**src/rtl/mem_wb_elastic_pipe.sv**
```systemverilog
`default_nettype none
// ============================================================================
//  Module   : mem_wb_elastic_pipe
//  Purpose  : Elastic valid/ready pipeline register (STAGES slots) with flush
//             and bubble-masked write enable; optional skid entry enabled by
//             defining MEM_WB_PIPE_SKID_EN.
//  Revision : 1.0  initial release
// ============================================================================
module mem_wb_elastic_pipe #(
  parameter int DATA_W = 32,
  parameter int CTRL_W = 8,
  parameter int STAGES = 1
) (
  input  logic              clock,
  input  logic              reset,
  input  logic              in_valid,
  output logic              in_ready,
  input  logic [DATA_W-1:0] in_data,
  input  logic [CTRL_W-1:0] in_ctrl,
  input  logic              in_wen,
  input  logic              flush,
  output logic              out_valid,
  input  logic              out_ready,
  output logic [DATA_W-1:0] out_data,
  output logic [CTRL_W-1:0] out_ctrl,
  output logic              out_wen,
  output logic [2:0]        occ
);

  localparam int HEAD = STAGES - 1;

  logic [STAGES-1:0] valid_q, valid_d;
  logic [STAGES-1:0] wen_q, wen_d;
  logic [DATA_W-1:0] data_q [STAGES];
  logic [DATA_W-1:0] data_d [STAGES];
  logic [CTRL_W-1:0] ctrl_q [STAGES];
  logic [CTRL_W-1:0] ctrl_d [STAGES];

  logic [STAGES-1:0] slot_free;
  logic [STAGES-1:0] slot_adv;
  logic              accept;
  logic              load0;
  logic [DATA_W-1:0] src_data;
  logic [CTRL_W-1:0] src_ctrl;
  logic              src_wen;
  logic              skid_cnt;

  // Freedom ripples from the head backwards, so a full pipe still moves
  // in lock-step whenever the head is consumed.
  always_comb begin
    slot_free = '0;
    slot_adv  = '0;
    slot_adv[HEAD]  = valid_q[HEAD] & out_ready;
    slot_free[HEAD] = ~valid_q[HEAD] | slot_adv[HEAD];
    for (int k = STAGES - 2; k >= 0; k--) begin
      slot_adv[k]  = valid_q[k] & slot_free[k+1];
      slot_free[k] = ~valid_q[k] | slot_adv[k];
    end
  end

`ifdef MEM_WB_PIPE_SKID_EN
  logic              skid_valid_q, skid_valid_d;
  logic [DATA_W-1:0] skid_data_q, skid_data_d;
  logic [CTRL_W-1:0] skid_ctrl_q, skid_ctrl_d;
  logic              skid_wen_q, skid_wen_d;

  assign in_ready = ~skid_valid_q;
  assign skid_cnt = skid_valid_q;

  always_comb begin
    accept       = in_valid & in_ready;
    load0        = slot_free[0] & (skid_valid_q | accept);
    src_data     = skid_valid_q ? skid_data_q : in_data;
    src_ctrl     = skid_valid_q ? skid_ctrl_q : in_ctrl;
    src_wen      = skid_valid_q ? skid_wen_q  : in_wen;
    skid_valid_d = skid_valid_q;
    skid_data_d  = skid_data_q;
    skid_ctrl_d  = skid_ctrl_q;
    skid_wen_d   = skid_wen_q;
    // The parked entry always drains before anything new is taken.
    if (skid_valid_q && slot_free[0]) begin
      skid_valid_d = 1'b0;
    end else if (accept && !slot_free[0]) begin
      skid_valid_d = 1'b1;
      skid_data_d  = in_data;
      skid_ctrl_d  = in_ctrl;
      skid_wen_d   = in_wen;
    end
    if (flush) skid_valid_d = 1'b0;
  end

  always_ff @(posedge clock) begin
    if (reset) begin
      skid_valid_q <= 1'b0;
      skid_data_q  <= '0;
      skid_ctrl_q  <= '0;
      skid_wen_q   <= 1'b0;
    end else begin
      skid_valid_q <= skid_valid_d;
      skid_data_q  <= skid_data_d;
      skid_ctrl_q  <= skid_ctrl_d;
      skid_wen_q   <= skid_wen_d;
    end
  end
`else
  assign in_ready = slot_free[0];
  assign skid_cnt = 1'b0;

  always_comb begin
    accept   = in_valid & in_ready;
    load0    = accept;
    src_data = in_data;
    src_ctrl = in_ctrl;
    src_wen  = in_wen;
  end
`endif

  // Vacated slots drop their valid bit; payload is left stale.
  always_comb begin
    valid_d = valid_q;
    wen_d   = wen_q;
    data_d  = data_q;
    ctrl_d  = ctrl_q;
    for (int k = 0; k < STAGES; k++) begin
      if (slot_adv[k]) valid_d[k] = 1'b0;
    end
    if (load0) begin
      valid_d[0] = 1'b1;
      data_d[0]  = src_data;
      ctrl_d[0]  = src_ctrl;
      wen_d[0]   = src_wen;
    end
    for (int k = 1; k < STAGES; k++) begin
      if (slot_adv[k-1]) begin
        valid_d[k] = 1'b1;
        data_d[k]  = data_q[k-1];
        ctrl_d[k]  = ctrl_q[k-1];
        wen_d[k]   = wen_q[k-1];
      end
    end
    if (flush) valid_d = '0;
  end

  always_ff @(posedge clock) begin
    if (reset) begin
      valid_q <= '0;
      wen_q   <= '0;
      for (int k = 0; k < STAGES; k++) begin
        data_q[k] <= '0;
        ctrl_q[k] <= '0;
      end
    end else begin
      valid_q <= valid_d;
      wen_q   <= wen_d;
      data_q  <= data_d;
      ctrl_q  <= ctrl_d;
    end
  end

  always_comb begin
    occ = {2'b00, skid_cnt};
    for (int k = 0; k < STAGES; k++) begin
      occ = occ + {2'b00, valid_q[k]};
    end
  end

  assign out_valid = valid_q[HEAD];
  assign out_data  = data_q[HEAD];
  assign out_ctrl  = ctrl_q[HEAD];
  assign out_wen   = wen_q[HEAD] & valid_q[HEAD];

endmodule
`default_nettype wire

```
**config.mk**
```make
export PLATFORM = asap7
export DESIGN_NAME = mem_wb_elastic_pipe
export DESIGN_NICKNAME = d
export VERILOG_FILES = /design/src/rtl/mem_wb_elastic_pipe.sv
export SDC_FILE = /design/constraint.sdc
export NUM_CORES = 1
export LEC_CHECK = 0
export ABC_AREA = 1
export BUFFER_PORTS_ARGS = -buffer_cell BUFx2_ASAP7_75t_R
export CORE_UTILIZATION = 30
export CORNER = BC
export DETAILED_ROUTE_END_ITERATION = 8
export MAX_ROUTING_LAYER = M5
export RECOVER_POWER = 100
export SLEW_MARGIN = 20
export SYNTH_ARGS = -nofsm -noshare
export SYNTH_HDL_FRONTEND = slang
export SYNTH_SLANG_ARGS = --single-unit
```
**constraint.sdc**
```tcl
# times in ps, capacitances in fF
create_clock -name clock -period 320 [get_ports clock]
set_input_delay 64 -clock clock [delete_from_list [all_inputs] [get_ports clock]]
set_output_delay 64 -clock clock [all_outputs]
set_load 2 [all_outputs]
```
**asap7_excerpts/config.mk**
```make
# Excerpt of asap7/config.mk
# A value set with ?= is a default, which the design's own settings replace.
export DONT_USE_CELLS          = *x1p*_ASAP7* *xp*_ASAP7*
export DONT_USE_CELLS          += SDF* ICG*
export PLACE_DENSITY ?= 0.60
export MIN_ROUTING_LAYER       ?= M2
export MIN_CLK_ROUTING_LAYER   ?= M4
export MAX_ROUTING_LAYER       ?= M7
```
**asap7_excerpts/tech.lef**
```lef
# Excerpt of asap7/lef/asap7_tech_1x_201209.lef
LAYER M1
  TYPE ROUTING ;
  DIRECTION VERTICAL ;
  PITCH 0.036 ;
  WIDTH 0.018 ;
END M1
LAYER M2
  TYPE ROUTING ;
  DIRECTION HORIZONTAL ;
  WIDTH 0.018 ;
  PITCH 0.045 0.036 ;
END M2
LAYER M3
  TYPE ROUTING ;
  DIRECTION VERTICAL ;
  PITCH 0.036 ;
  WIDTH 0.018 ;
END M3
LAYER M4
  TYPE ROUTING ;
  DIRECTION HORIZONTAL ;
  PITCH 0.048 ;
  WIDTH 0.024 ;
END M4
LAYER M5
  TYPE ROUTING ;
  DIRECTION VERTICAL ;
  PITCH 0.048 ;
  WIDTH 0.024 ;
END M5
LAYER M6
  TYPE ROUTING ;
  DIRECTION HORIZONTAL ;
  PITCH 0.064 ;
  WIDTH 0.032 ;
END M6
LAYER M7
  TYPE ROUTING ;
  DIRECTION VERTICAL ;
  PITCH 0.064 ;
  WIDTH 0.032 ;
  TYPE ROUTING ;
  DIRECTION VERTICAL ;
END M7
# Excerpt of asap7/lef/asap7sc7p5t_28_R_1x_220121a.lef
SITE asap7sc7p5t
  CLASS CORE ;
  SIZE 0.054 BY 0.270 ;
END asap7sc7p5t
```
**asap7_excerpts/setRC.tcl**
```tcl
# Excerpt of asap7/setRC.tcl
# Resistance in kohm and capacitance in fF, per um of wire. Final timing uses extracted values instead.
set_layer_rc -layer M2 -resistance 4.62311E-02 -capacitance 1.84542E-01
set_layer_rc -layer M3 -resistance 3.63251E-02 -capacitance 1.53955E-01
set_layer_rc -layer M4 -resistance 2.03083E-02 -capacitance 1.89434E-01
set_layer_rc -layer M5 -resistance 1.93005E-02 -capacitance 1.71593E-01
set_layer_rc -layer M6 -resistance 1.18619E-02 -capacitance 1.76146E-01
set_layer_rc -layer M7 -resistance 1.25311E-02 -capacitance 1.47030E-01
set_wire_rc -signal -resistance 3.23151E-02 -capacitance 1.73323E-01
set_wire_rc -clock -resistance 5.13971E-02 -capacitance 1.44549E-01
```
**asap7_excerpts/cells.lib**
```liberty
/* Parts of the Liberty data used for synthesis and timing (excerpt, values as in the source). It
   holds, for a selection of cell families, the type with the most total area after synthesis of the
   first run. It also covers part of the worst setup path after layout of the first run. Some of
   that path's arcs have their delay table, in full. Of an arc's conditions, only those that set its
   delay on the path are kept. All files have the units and conditions of the first. Everything else
   is left out. */
/* asap7/lib/NLDM/asap7sc7p5t_INVBUF_RVT_FF_nldm_220122.lib.gz */
library (asap7sc7p5t_INVBUF_RVT_FF_nldm_211120) {
  delay_model : table_lookup;
  capacitive_load_unit (1,ff);
  leakage_power_unit : "1pW";
  time_unit : "1ps";
  voltage_unit : "1V";
  input_threshold_pct_fall : 50;
  input_threshold_pct_rise : 50;
  nom_temperature : 0;
  nom_voltage : 0.77;
  output_threshold_pct_fall : 50;
  output_threshold_pct_rise : 50;
  slew_lower_threshold_pct_fall : 10;
  slew_lower_threshold_pct_rise : 10;
  slew_upper_threshold_pct_fall : 90;
  slew_upper_threshold_pct_rise : 90;
  operating_conditions (PVT_0P77V_0C) {
    process : 1;
    temperature : 0;
    voltage : 0.77;
  }
  lu_table_template (delay_template_7x7_x1) {
    variable_1 : input_net_transition;
    variable_2 : total_output_net_capacitance;
  }
  cell (BUFx2_ASAP7_75t_R) {
    area : 0.0729;
    pin (Y) {
      direction : output;
      function : "A";
      max_capacitance : 92.16;
      timing () {
        related_pin : "A";
        timing_sense : positive_unate;
        timing_type : combinational;
        cell_rise (delay_template_7x7_x1) {
          index_1 ("5, 10, 20, 40, 80, 160, 320");
          index_2 ("1.44, 2.88, 5.76, 11.52, 23.04, 46.08, 92.16");
          values ( \
            "12.833, 15.1458, 19.2469, 27.0069, 42.2618, 72.6543, 133.354", \
            "14.375, 16.6819, 20.7855, 28.5441, 43.7948, 74.1835, 134.892", \
            "17.1077, 19.4002, 23.4934, 31.2509, 46.5124, 76.8973, 137.61", \
            "20.8177, 23.184, 27.2907, 35.1222, 50.3904, 80.7705, 141.482", \
            "25.6039, 28.1015, 32.3042, 40.0777, 55.4388, 85.8452, 146.558", \
            "31.6728, 34.398, 38.8072, 46.5747, 61.8341, 92.0182, 152.527", \
            "38.4882, 41.6179, 46.4592, 54.3858, 69.8277, 100.137, 160.306" \
          );
        }
      }
    }
    pin (A) {
      direction : input;
      capacitance : 0.577042;
      rise_capacitance : 0.577042;
      fall_capacitance : 0.576706;
    }
  }
}
/* asap7/lib/NLDM/asap7sc7p5t_OA_RVT_FF_nldm_211120.lib.gz */
library (asap7sc7p5t_OA_RVT_FF_nldm_211120) {
  lu_table_template (delay_template_7x7_x1) {
    variable_1 : input_net_transition;
    variable_2 : total_output_net_capacitance;
  }
  cell (OAI21x1_ASAP7_75t_R) {
    area : 0.11664;
    leakage_power () {
      value : 91.5746;
    }
    pin (Y) {
      direction : output;
      function : "(!A1 * !A2) + (!B)";
      max_capacitance : 46.08;
      timing () {
        related_pin : "B";
        timing_sense : negative_unate;
        timing_type : combinational;
        when : "(!A1 * A2)";
        cell_fall (delay_template_7x7_x1) {
          index_1 ("5, 10, 20, 40, 80, 160, 320");
          index_2 ("0.72, 1.44, 2.88, 5.76, 11.52, 23.04, 46.08");
          values ( \
            "6.41503, 7.94793, 10.8912, 16.7177, 28.2227, 51.147, 97.0031", \
            "7.78411, 9.36725, 12.2977, 18.1639, 29.6751, 52.5956, 98.4508", \
            "9.66994, 11.7389, 15.2334, 21.1872, 32.652, 55.5896, 101.466", \
            "12.1052, 14.8063, 19.3571, 26.8192, 38.8282, 61.7045, 107.501", \
            "15.1958, 18.5703, 24.6103, 34.2527, 49.8587, 74.4561, 119.809", \
            "19.0765, 23.6156, 31.3625, 44.044, 64.2325, 95.8091, 145.462", \
            "23.9002, 29.6323, 39.6863, 56.1053, 82.5741, 124.173, 187.561" \
          );
        }
      }
    }
    pin (A1) {
      direction : input;
      capacitance : 1.23921;
      rise_capacitance : 1.23921;
      fall_capacitance : 1.22492;
    }
    pin (A2) {
      direction : input;
      capacitance : 1.07892;
      rise_capacitance : 1.07761;
      fall_capacitance : 1.07892;
    }
    pin (B) {
      direction : input;
      capacitance : 1.37889;
      rise_capacitance : 1.37827;
      fall_capacitance : 1.37889;
    }
  }
}
/* asap7/lib/NLDM/asap7sc7p5t_SIMPLE_RVT_FF_nldm_211120.lib.gz */
library (asap7sc7p5t_SIMPLE_RVT_FF_nldm_250407) {
  lu_table_template (delay_template_7x7) {
    variable_1 : input_net_transition;
    variable_2 : total_output_net_capacitance;
  }
  cell (AND2x2_ASAP7_75t_R) {
    area : 0.08748;
    cell_leakage_power : 91.3895;
    leakage_power () {
      value : 91.3895;
    }
    pin (Y) {
      direction : output;
      function : "(A * B)";
      max_capacitance : 92.16;
    }
    pin (A) {
      direction : input;
      capacitance : 0.565527;
      rise_capacitance : 0.565527;
      fall_capacitance : 0.554236;
    }
    pin (B) {
      direction : input;
      capacitance : 0.577011;
      rise_capacitance : 0.576139;
      fall_capacitance : 0.577011;
    }
  }
  cell (NOR2x2_ASAP7_75t_R) {
    area : 0.1458;
    cell_leakage_power : 91.7483;
    leakage_power () {
      value : 91.7483;
    }
    pin (Y) {
      direction : output;
      function : "(!A * !B)";
      max_capacitance : 92.16;
      timing () {
        related_pin : "B";
        timing_sense : negative_unate;
        timing_type : combinational;
        cell_rise (delay_template_7x7) {
          index_1 ("5, 10, 20, 40, 80, 160, 320");
          index_2 ("1.44, 2.88, 5.76, 11.52, 23.04, 46.08, 92.16");
          values ( \
            "6.09016, 8.06951, 11.8775, 19.3542, 34.1921, 63.8194, 123.039", \
            "7.48035, 9.57951, 13.4041, 20.9057, 35.7729, 65.4195, 124.63", \
            "9.25752, 12.0381, 16.54, 24.08, 38.9748, 68.6449, 127.871", \
            "11.6423, 15.2468, 21.14, 30.3126, 45.4381, 75.0007, 134.34", \
            "14.76, 19.5049, 27.2185, 39.2934, 57.8292, 88.1072, 147.358", \
            "18.9692, 25.131, 35.1373, 51.0353, 75.4672, 112.901, 173.518", \
            "24.5708, 32.5985, 45.5831, 66.4232, 98.5469, 147.987, 223.113" \
          );
        }
      }
    }
    pin (A) {
      direction : input;
      capacitance : 2.10831;
      rise_capacitance : 2.03878;
      fall_capacitance : 2.10831;
    }
    pin (B) {
      direction : input;
      capacitance : 2.22658;
      rise_capacitance : 2.22658;
      fall_capacitance : 2.22236;
    }
  }
}
/* asap7/lib/NLDM/asap7sc7p5t_SEQ_RVT_FF_nldm_220123.lib */
library (asap7sc7p5t_SEQ_RVT_FF_nldm_220123) {
  cell (DFFHQNx1_ASAP7_75t_R) {
    area : 0.2916;
    leakage_power () {
      value : 150.698;
    }
    pin (QN) {
      direction : output;
      function : "IQN";
      max_capacitance : 46.08;
    }
    pin (CLK) {
      direction : input;
      capacitance : 0.52201;
      rise_capacitance : 0.517449;
      fall_capacitance : 0.52201;
    }
    pin (D) {
      direction : input;
      capacitance : 0.62135;
      rise_capacitance : 0.62135;
      fall_capacitance : 0.619256;
    }
    ff (IQN,IQNN) {
      clocked_on : "CLK";
      next_state : "!D";
    }
  }
}
```
=== The excerpt's cells in the synthesized netlist of the first run ===
{| class="wikitable"
|+ Instances and area
! library cell !! number !! area (sq um)
|-
| DFFHQNx1 || 42 || 12.247
|-
| OAI21x1 || 42 || 4.899
|-
| NOR2x2 || 30 || 4.374
|-
| AND2x2 || 41 || 3.587
|-
| BUFx2 || 4 || 0.292
|-
| types not in the excerpt (8) || 71 || 4.782
|-
| all cells || 230 || 30.181
|}

=== Slew, load and delay along the final worst setup path of the first run ===
With extracted wires. A load is pins plus wire; the timer also models wire resistance, so a delay can differ from the table's value at that load.

* Path kind: input-to-reg
* Arrival at the input port: 64.0 ps

{| class="wikitable"
|+ Arc by arc
! library cell !! timing arc !! transitions !! input wire delay (ps) !! input slew (ps) !! fanout !! load capacitance (fF) !! cell delay (ps) !! output arrival (ps)
|-
| BUFx2 || A -> Y || fall -> fall || 0.1 || 0.2 || 2 || 1.46 || 11.8 || 75.9
|-
| INVx1 || A -> Y || fall -> rise || 0.1 || 7.0 || 16 || 24.12 || 64.2 || 140.1
|-
| BUFx2 || A -> Y || rise -> rise || 6.1 || 155.4 || 26 || 39.36 || 76.2 || 222.4
|-
| OAI21x1 || B -> Y || rise -> fall || 14.4 || 137.5 || 1 || 2.29 || 26.4 || 263.2
|-
| NOR2x2 || B -> Y || fall -> rise || 0.2 || 34.9 || 1 || 0.65 || 9.2 || 272.6
|}

* Arrival: 272.6 ps
* Data required time: 350.1 ps
* Path slack: 77.5 ps

==> results.json, run 1 <==
{
  "outcome": "finished, final reports clean",
  "finalSetupViolations": 0,
  "cts_buffer_depth": 2,
  "rows": 36,
  "power_leakage_nw": 21.7,
  "irDropWorstVdd_v": 0.00287,
  "cp_common_cell": "BUFx2",
  "cp.required_ps": 350,
  "die_h_um": 12.0,
  "wl_m4_um": 46,
  "ys_ff_latch": 42,
  "fin_skew_ps": 3.64,
  "ant_nets": 0,
  "grt_max_degree": 84,
  "wl_m2_um": 222,
  "critPathCaptureType": "register",
  "total_power_mw": 0.461,
  "hold_viol": 0,
  "worst_slew_pin_slew_ps": 156,
  "final.setup.tns_ps": 0,
  "whs_ps": 35.6,
  "portBuffers": 89,
  "dieArea_um2": 145,
  "relSlewSlack_pct": 51.3,
  "drive_gt1_share_pct": 54.8,
  "grt_pass1_wl_um": 884,
  "cts_setup_buffers": 0,
  "numCtsBuffers": 5,
  "grt_overflow": 0,
  "max_freq_mhz": 4120,
  "cts-root-buf": "BUFx2",
  "cp_top_family": "buffers and inverters",
  "synthArstFlopShare_pct": 0,
  "ctsHoldBuffers": 0,
  "cp_slowest_stage_delay_ps": 76,
  "crit_buf_inv": 3,
  "finalCriticalPeriod_ps": 242,
  "cts.repair.resized": 0,
  "ios": 92,
  "grtUsageTotal_pct": 5.94,
  "rsz0062_at_grt": "false",
  "initial_core_util_pct": 31.1,
  "start_kind": "primary input",
  "ys_warn_count": 1,
  "placed_area_um2": 37.3,
  "firstDrtPassIters": 2,
  "drt_iter0_markers": 43,
  "power.density_mw_per_mm2": 12100,
  "num_vias": 1906,
  "worstSkewPairLatency_ps": 39,
  "yosysTopAreaCellShare_pct": 40.6,
  "synthTopCellsByArea": "DFFHQNx1 (41%), OAI21x1 (16%), NOR2x2 (14%), AND2x2 (12%), INVx1 (6.2%)",
  "core_area_um2": 97.1,
  "area_growth_pct": 25.8,
  "synth_most_common_cell": "INVx1",
  "crit_chain": "BUFx2, INVx1, BUFx2, OAI21x1, NOR2x2",
  "yosysSeqAreaShare_pct": 40.6,
  "clock-sinks": 42,
  "netlist_instances": 230,
  "grt_pass1_vias": 2032,
  "synth_flop_cell": "DFFHQNx1",
  "syn_area_per_cell_um2": 0.131,
  "cts.clk_slew.worst_paths_ps": 29,
  "critPathArrivalTime_ps": 273,
  "h-tree-depth": 2,
  "fin_crit_sh_pct": 75.8,
  "min_path_type": "in2reg",
  "synth_cell_types": 13,
  "critical_path_class": "in2reg",
  "cap_violations": 0,
  "slowest_stage": "BUFx2",
  "path_max_fanout": 26,
  "synth_top_area_cell": "DFFHQNx1",
  "n_antenna_cell": 0,
  "stdcell_area_um2": 38.0,
  "die_w_um": 12.0,
  "drv_slew": 0,
  "dp_hpwl_um": 387,
  "nets": 359,
  "synthTopCellsByCount": "INVx1 (43), DFFHQNx1 (42), OAI21x1 (42)",
  "wl_per_cell_um": 1.31,
  "gp_congestion": 0.536,
  "cts_tree": "done",
  "routed_wl_um": 507,
  "syn-cell-area_um2": 30.2,
  "drc_errors": 0,
  "wl_m3_um": 201,
  "avgViaCountPerCell": 4.94
}
## worst min-delay path: cells and delay by family
family / cells / cell delay [ps]
buffers and inverters: 1 / 11
and+or+nand+nor: 1 / 7
AOI/OAI and AO/OA: 1 / 8
## flip-flops by register name (all words and copies together), names as in the netlist
register   flops
out_valid      1
out_data      32
wen_q          1
out_ctrl       8
## path summary, 6_finish.rpt
check	startpoint	endpoint	slack, ps	cells past startpoint
worst max-delay path	reset	out_data[14]$_SDFFE_PP0P_	78	5
worst min-delay path	in_data[22]	out_data[22]$_SDFFE_PP0P_	36	3
worst min register to register	out_data[16]$_SDFFE_PP0P_	out_data[16]$_SDFFE_PP0P_	49	2
worst max register to register	out_valid$_SDFFE_PP0P_	out_data[1]$_SDFFE_PP0P_	140	4
## report_power, final
| part | total, mW | switching [mW] | internal, mW |
|---|---|---|---|
| clock network | 0.119 | 0.0649 | 0.0538 |
| registers | 0.221 | 0.00809 | 0.213 |
| logic | 0.121 | 0.0629 | 0.0585 |
## routing by layer
| layer | share of wire [%] | vias to the layer above | global-route usage (%) |
|---|---|---|---|
| M5 | 7.1 | 0 | 2.22 |
| M7 | 0 | - | - |
| M4 | 9.1 | 50 | 1.98 |
| M6 | 0 | 0 | - |
| M3 | 40 | 109 | 7.79 |
| M1 | - | 836 | - |
| M2 | 44 | 911 | 10.6 |
## stage by stage
step	setup WS, ps	std cells	utilization (%)
floorplan	174	231	-
global placement	116	378	38.4
detailed placement	114	378	38.4
CTS	126	386	39.2
global route	70.7	386	39.1
finish	77.5	386	39.1
## placed cells by master, fill, tap and decap left out
cell type,count
INVx1,43
NOR2x2,30
OR2x2,2
DFFHQNx1,42
BUFx6f,1
NOR2x1,12
TIELOx1,2
BUFx12,1
AO21x1,1
OAI21x1,42
BUFx4f,1
AND2x2,41
BUFx2,96
## cells by family after synthesis
| group | after synthesis | synth area share (%) |
|---|---|---|
| flops | 42 | 40.6 |
| compound gates | 43 | 16.5 |
| buf+inv | 59 | 12.3 |
| simple gates | 85 | 30.4 |
| other cells | 1 | 0.145 |
## cell type report
type / instances / area (um2)
Sequential cell: 42 / 12.2
Multi-Input combinational cell: 128 / 14.2
Fill cell: 516 / 59.1
Timing Repair Buffer: 91 / 6.71
Tap cell: 72 / 2.10
Tie cell: 2 / 0.0875
Inverter: 43 / 1.88
Clock buffer: 8 / 0.787
Note: power is estimated with default switching activity, not from simulation.
==> run 2, diff against run 1 <==
==> constraint.sdc (replaced) <==
# times in ps, capacitances in fF
create_clock -name clock -period 217 [get_ports clock]
set_input_delay 43.4 -clock clock [delete_from_list [all_inputs] [get_ports clock]]
set_output_delay 43.4 -clock clock [all_outputs]
set_load 2 [all_outputs]
==> results.json, run 2 (synthesis results as in run 1) <==
{
  "rows": 36,
  "cts.repair.resized": 0,
  "drt_iter0_markers": 32,
  "critPathArrivalTime_ps": 126,
  "r2r_start": "out_valid$_SDFFE_PP0P_",
  "power.density_mw_per_mm2": 16600,
  "cts_tree": "done",
  "nets": 369,
  "worstSkewPairLatency_ps": 38,
  "grtUsageTotal_pct": 6.12,
  "numCtsBuffers": 5,
  "avgViaCountPerCell": 4.98,
  "initial_core_util_pct": 31.1,
  "largest_register_ffs": 32,
  "ctsHoldBuffers": 0,
  "cp.required_ps": 174,
  "total_power_mw": 0.637,
  "dp_hpwl_um": 443,
  "wl_per_cell_um": 1.35,
  "path_max_fanout": 4,
  "portBuffers": 89,
  "r2r_cells": 4,
  "grt_pass1_vias": 2130,
  "clock-sinks": 42,
  "ios": 92,
  "num_vias": 1968,
  "drive_gt1_share_pct": 56.3,
  "critPathCaptureType": "output port",
  "power_leakage_nw": 21.9,
  "grt_overflow": 0,
  "drv_slew": 0,
  "endpoint": "in_ready",
  "max_freq_mhz": 5910,
  "layout_common_cells": "BUFx2 (103), INVx1 (42), OAI21x1 (42), DFFHQNx1 (42), AND2x2 (41)",
  "final.setup.tns_ps": 0,
  "drc_errors": 0,
  "area_growth_pct": 27.4,
  "rsz0062_at_grt": "false",
  "cts.clk_slew.worst_paths_ps": 27,
  "cts-root-buf": "BUFx2",
  "fin_crit_sh_pct": 78.0,
  "h-tree-depth": 2,
  "gp_congestion": 0.556,
  "routed_wl_um": 532,
  "n_fill_cell": 523,
  "dieArea_um2": 145,
  "start_kind": "register",
  "hold_viol": 0,
  "die_h_um": 12.0,
  "outcome": "finished, final reports clean",
  "firstDrtPassIters": 2,
  "finalSetupViolations": 0,
  "critical_path_class": "reg2out",
  "reg2reg_setup_slack_ps": 58,
  "irDropWorstVdd_v": 0.00287,
  "ant_nets": 0,
  "core_area_um2": 97.1,
  "whs_ps": 15.2,
  "r2r_end": "out_data[9]$_SDFFE_PP0P_",
  "startpoint": "out_valid$_SDFFE_PP0P_",
  "cap_violations": 0,
  "finalCriticalPeriod_ps": 169,
  "cts_setup_buffers": 0,
  "cts_buffer_depth": 2,
  "worst_slew_pin_slew_ps": 69.8,
  "fin_skew_ps": 2.32,
  "grt_pass1_wl_um": 914,
  "grt_max_degree": 15,
  "relSlewSlack_pct": 78.2,
  "die_w_um": 12.0,
  "min_path_type": "in2reg",
  "n_antenna_cell": 0,
  "layout_commonest_cell": "BUFx2"
}
run 2: worst max-delay path, cell delays in order (launching register included):
cell and delay [ps]:
DFFHQNx1 50, OR2x2 22, BUFx2 15
run 2: final cells by class:
| cell class | instances | area, um2 | area share [%] |
|---|---|---|---|
| timing repair buffer | 101 | 7.44 | 19.3 |
| multi-input combinational | 128 | 14.2 | 36.9 |
| clock buffer | 7 | 0.510 | 1.33 |
| tie | 2 | 0.0875 | 0.228 |
| inverter | 43 | 1.90 | 4.93 |
| sequential | 42 | 12.2 | 31.9 |
| tap | 72 | 2.10 | 5.46 |
run 2: through the flow:
stage / util (%) / instance area, um2 / instances / setup WS (ps)
global placement: 39.2 / 38.1 / 388 / 52.3
CTS: 39.8 / 38.6 / 395 / 45.8
finish: 39.6 / 38.4 / 395 / 47.8
global route: 39.6 / 38.4 / 395 / 42.8
floorplan: - / 30.2 / 231 / 85.6
detailed placement: 39.2 / 38.1 / 388 / 52.5
run 2: layer usage:
layer,wire length (um),global-route usage [%],vias to the layer above
M4,47,2.25,51
M1,-,-,855
M2,224,10.1,957
M7,0,-,-
M3,228,8.83,105
M6,0,-,0
M5,32,1.96,0
run 2: power by group:
part	total (mW)	switching (mW)	internal, mW
Clock	0.133	0.0898	0.0430
Sequential	0.326	0.0122	0.314
Combinational	0.178	0.0939	0.0844
run 2: worst min-delay path by stage:
stage | slack [ps] | cells after the start | startpoint | endpoint
4_1_cts | 14 | 3 | in_data[20] | out_data[20]$_SDFFE_PP0P_
2_1_floorplan | 46 | 2 | in_data[24] | out_data[24]$_SDFFE_PP0P_
6_report | 15 | 3 | in_data[16] | out_data[16]$_SDFFE_PP0P_
5_1_grt | 13 | 3 | in_data[18] | out_data[18]$_SDFFE_PP0P_
3_5_place_dp | 48 | 2 | out_data[16]$_SDFFE_PP0P_ | out_data[16]$_SDFFE_PP0P_
3_3_place_gp | 48 | 2 | out_data[19]$_SDFFE_PP0P_ | out_data[19]$_SDFFE_PP0P_
==> run 3, diff against run 2 <==
==> constraint.sdc (replaced) <==
# times in ps, capacitances in fF
create_clock -name clock -period 160 [get_ports clock]
set_input_delay 32 -clock clock [delete_from_list [all_inputs] [get_ports clock]]
set_output_delay 32 -clock clock [all_outputs]
set_load 2 [all_outputs]
==> results.json, run 3 (synthesis results as in run 1) <==
{
  "irDropWorstVdd_v": 0.00489,
  "outcome": "complete, but fails checks",
  "r2r_cells": 5,
  "routed_wl_um": 532,
  "wl_m4_um": 51,
  "num_vias": 1954,
  "rsz0062_at_grt": "true",
  "switching_share_pct": 30.6,
  "initial_core_util_pct": 31.1,
  "grt_pass1_wl_um": 863,
  "cts.clk_slew.worst_paths_ps": 27,
  "r2r_start": "out_valid$_SDFFE_PP0P_",
  "avgViaCountPerCell": 4.97,
  "start_kind": "register",
  "critical_path_class": "reg2out",
  "final.setup.tns_ps": -3.23,
  "layout_commonest_cell": "BUFx2",
  "ant_nets": 0,
  "busiest_layer": "M2",
  "p_sw_mw": 0.270,
  "total_power_mw": 0.883,
  "p_seq_share_pct": 50.2,
  "grtUsageTotal_pct": 5.81,
  "cts_tree": "done",
  "drive_gt1_share_pct": 56.1,
  "numCtsBuffers": 5,
  "drt_iter0_markers": 19,
  "die_w_um": 12.0,
  "rows": 36,
  "min_path_type": "in2reg",
  "worst_slew_pin_slew_ps": 52.2,
  "fin_crit_sh_pct": 102,
  "critPathArrivalTime_ps": 131,
  "firstDrtPassIters": 2,
  "area_growth_pct": 31.4,
  "layout_setup_ws_ps": -3.23,
  "critPathCaptureType": "output port",
  "n_antenna_cell": 0,
  "power_frac_comb_pct": 29.3,
  "wl_m2_um": 225,
  "power.density_mw_per_mm2": 22300,
  "finalSetupViolations": 1,
  "r2r_end": "out_ctrl[3]$_SDFFE_PP0P_",
  "cp.required_ps": 128,
  "finalCriticalPeriod_ps": 163,
  "multi_input_area_um2": 14.6,
  "wl_per_cell_um": 1.35,
  "clkPwrFrac_pct": 20.5,
  "cts_buffer_depth": 2,
  "grt_max_degree": 48,
  "dieArea_um2": 145,
  "core_area_um2": 97.1,
  "cap_violations": 0,
  "power_leakage_nw": 23.8,
  "wl_m3_um": 222,
  "drv_slew": 0,
  "dp_hpwl_um": 408,
  "reg2reg_setup_slack_ps": 4,
  "gp_congestion": 0.555,
  "hold_depth": 3,
  "m3_usage_pct": 7.76,
  "die_h_um": 12.0,
  "violations": "setup timing",
  "ctsHoldBuffers": 0,
  "worstSkewPairLatency_ps": 39,
  "fin_skew_ps": 3.22,
  "seq_area_um2": 12.2,
  "drc_errors": 0,
  "use_m4_pct": 2.47,
  "grt_overflow": 0,
  "gr-usage-m2_pct": 10.1,
  "largest_register_ffs": 32,
  "clock-sinks": 42,
  "hold_viol": 0,
  "h-tree-depth": 2,
  "path_max_fanout": 3,
  "nets": 367,
  "hold_start": "in_data[20]",
  "cts-root-buf": "BUFx2",
  "internal-power_mw": 0.613,
  "whs_endpoint": "out_data[20]$_SDFFE_PP0P_",
  "n_fill_cell": 520,
  "max_freq_mhz": 6130,
  "portBuffers": 89,
  "ios": 92,
  "relSlewSlack_pct": 83.7,
  "layout_common_cells": "BUFx2 (92), INVx1 (42), OAI21x1 (42), DFFHQNx1 (42), AND2x2 (34)",
  "grt_pass1_vias": 2029
}
run 3: routing by layer:
metal  up-vias  part of all wire (%)
M7           -                     0
M6           0                     0
M5           0                   6.2
M4          49                   9.6
M3         103                    42
M2         951                    42
M1         851                     -
run 3: worst max-delay path by stage:
stage	slack (ps)	cells past startpoint	from	end
2_1_floorplan	29	5	out_valid$_SDFFE_PP0P_	out_ctrl[1]$_SDFFE_PP0P_
3_3_place_gp	21	5	out_ready	out_ctrl[3]$_SDFFE_PP0P_
3_5_place_dp	19	5	out_ready	out_data[3]$_SDFFE_PP0P_
4_1_cts	0.6	2	out_valid$_SDFFE_PP0P_	in_ready
5_1_grt	-10	3	out_valid$_SDFFE_PP0P_	in_ready
6_report	-3	3	out_valid$_SDFFE_PP0P_	in_ready
run 3: area by class of cell:
class / instances / area share, %
Clock buffer: 7 / 1.29
Tap cell: 72 / 5.29
Multi-Input combinational cell: 128 / 36.8
Tie cell: 2 / 0.221
Inverter: 43 / 4.78
Sequential cell: 42 / 30.9
Timing Repair Buffer: 99 / 20.8
run 3: stage by stage:
step,hold slack (ps),instances,utilization [%],cell area (um2),setup slack [ps]
2_1_floorplan,34.8,231,-,30.2,28.6
3_3_place_gp,47.9,383,39.2,38.1,20.6
3_5_place_dp,47.5,383,39.2,38.1,18.8
4_1_cts,2.57,390,39.7,38.6,0.614
5_1_grt,1.47,393,40.8,39.7,-9.87
6_report,3.51,393,40.8,39.7,-3.23
run 3: what timing repair did:
action,in CTS,in global routing
setup buffers,1,2
cloned,0,1
resized for setup,0,12
setup endpoints to repair,1,30
pin swaps,0,3
run 3: power groups by stage:
stage          combinational, mW  sequential, mW  clock (mW)
2_1_floorplan              0.182           0.455           0
3_3_place_gp               0.247           0.457           0
3_5_place_dp               0.248           0.457           0
4_1_cts                    0.248           0.443       0.190
5_1_grt                    0.271           0.445       0.199
6_report                   0.259           0.443       0.181
run 3: critical path, cell delays in order, from the launching register on:
cell and delay (ps):
DFFHQNx1 42, BUFx3 18, OR2x2 17, BUFx3 14
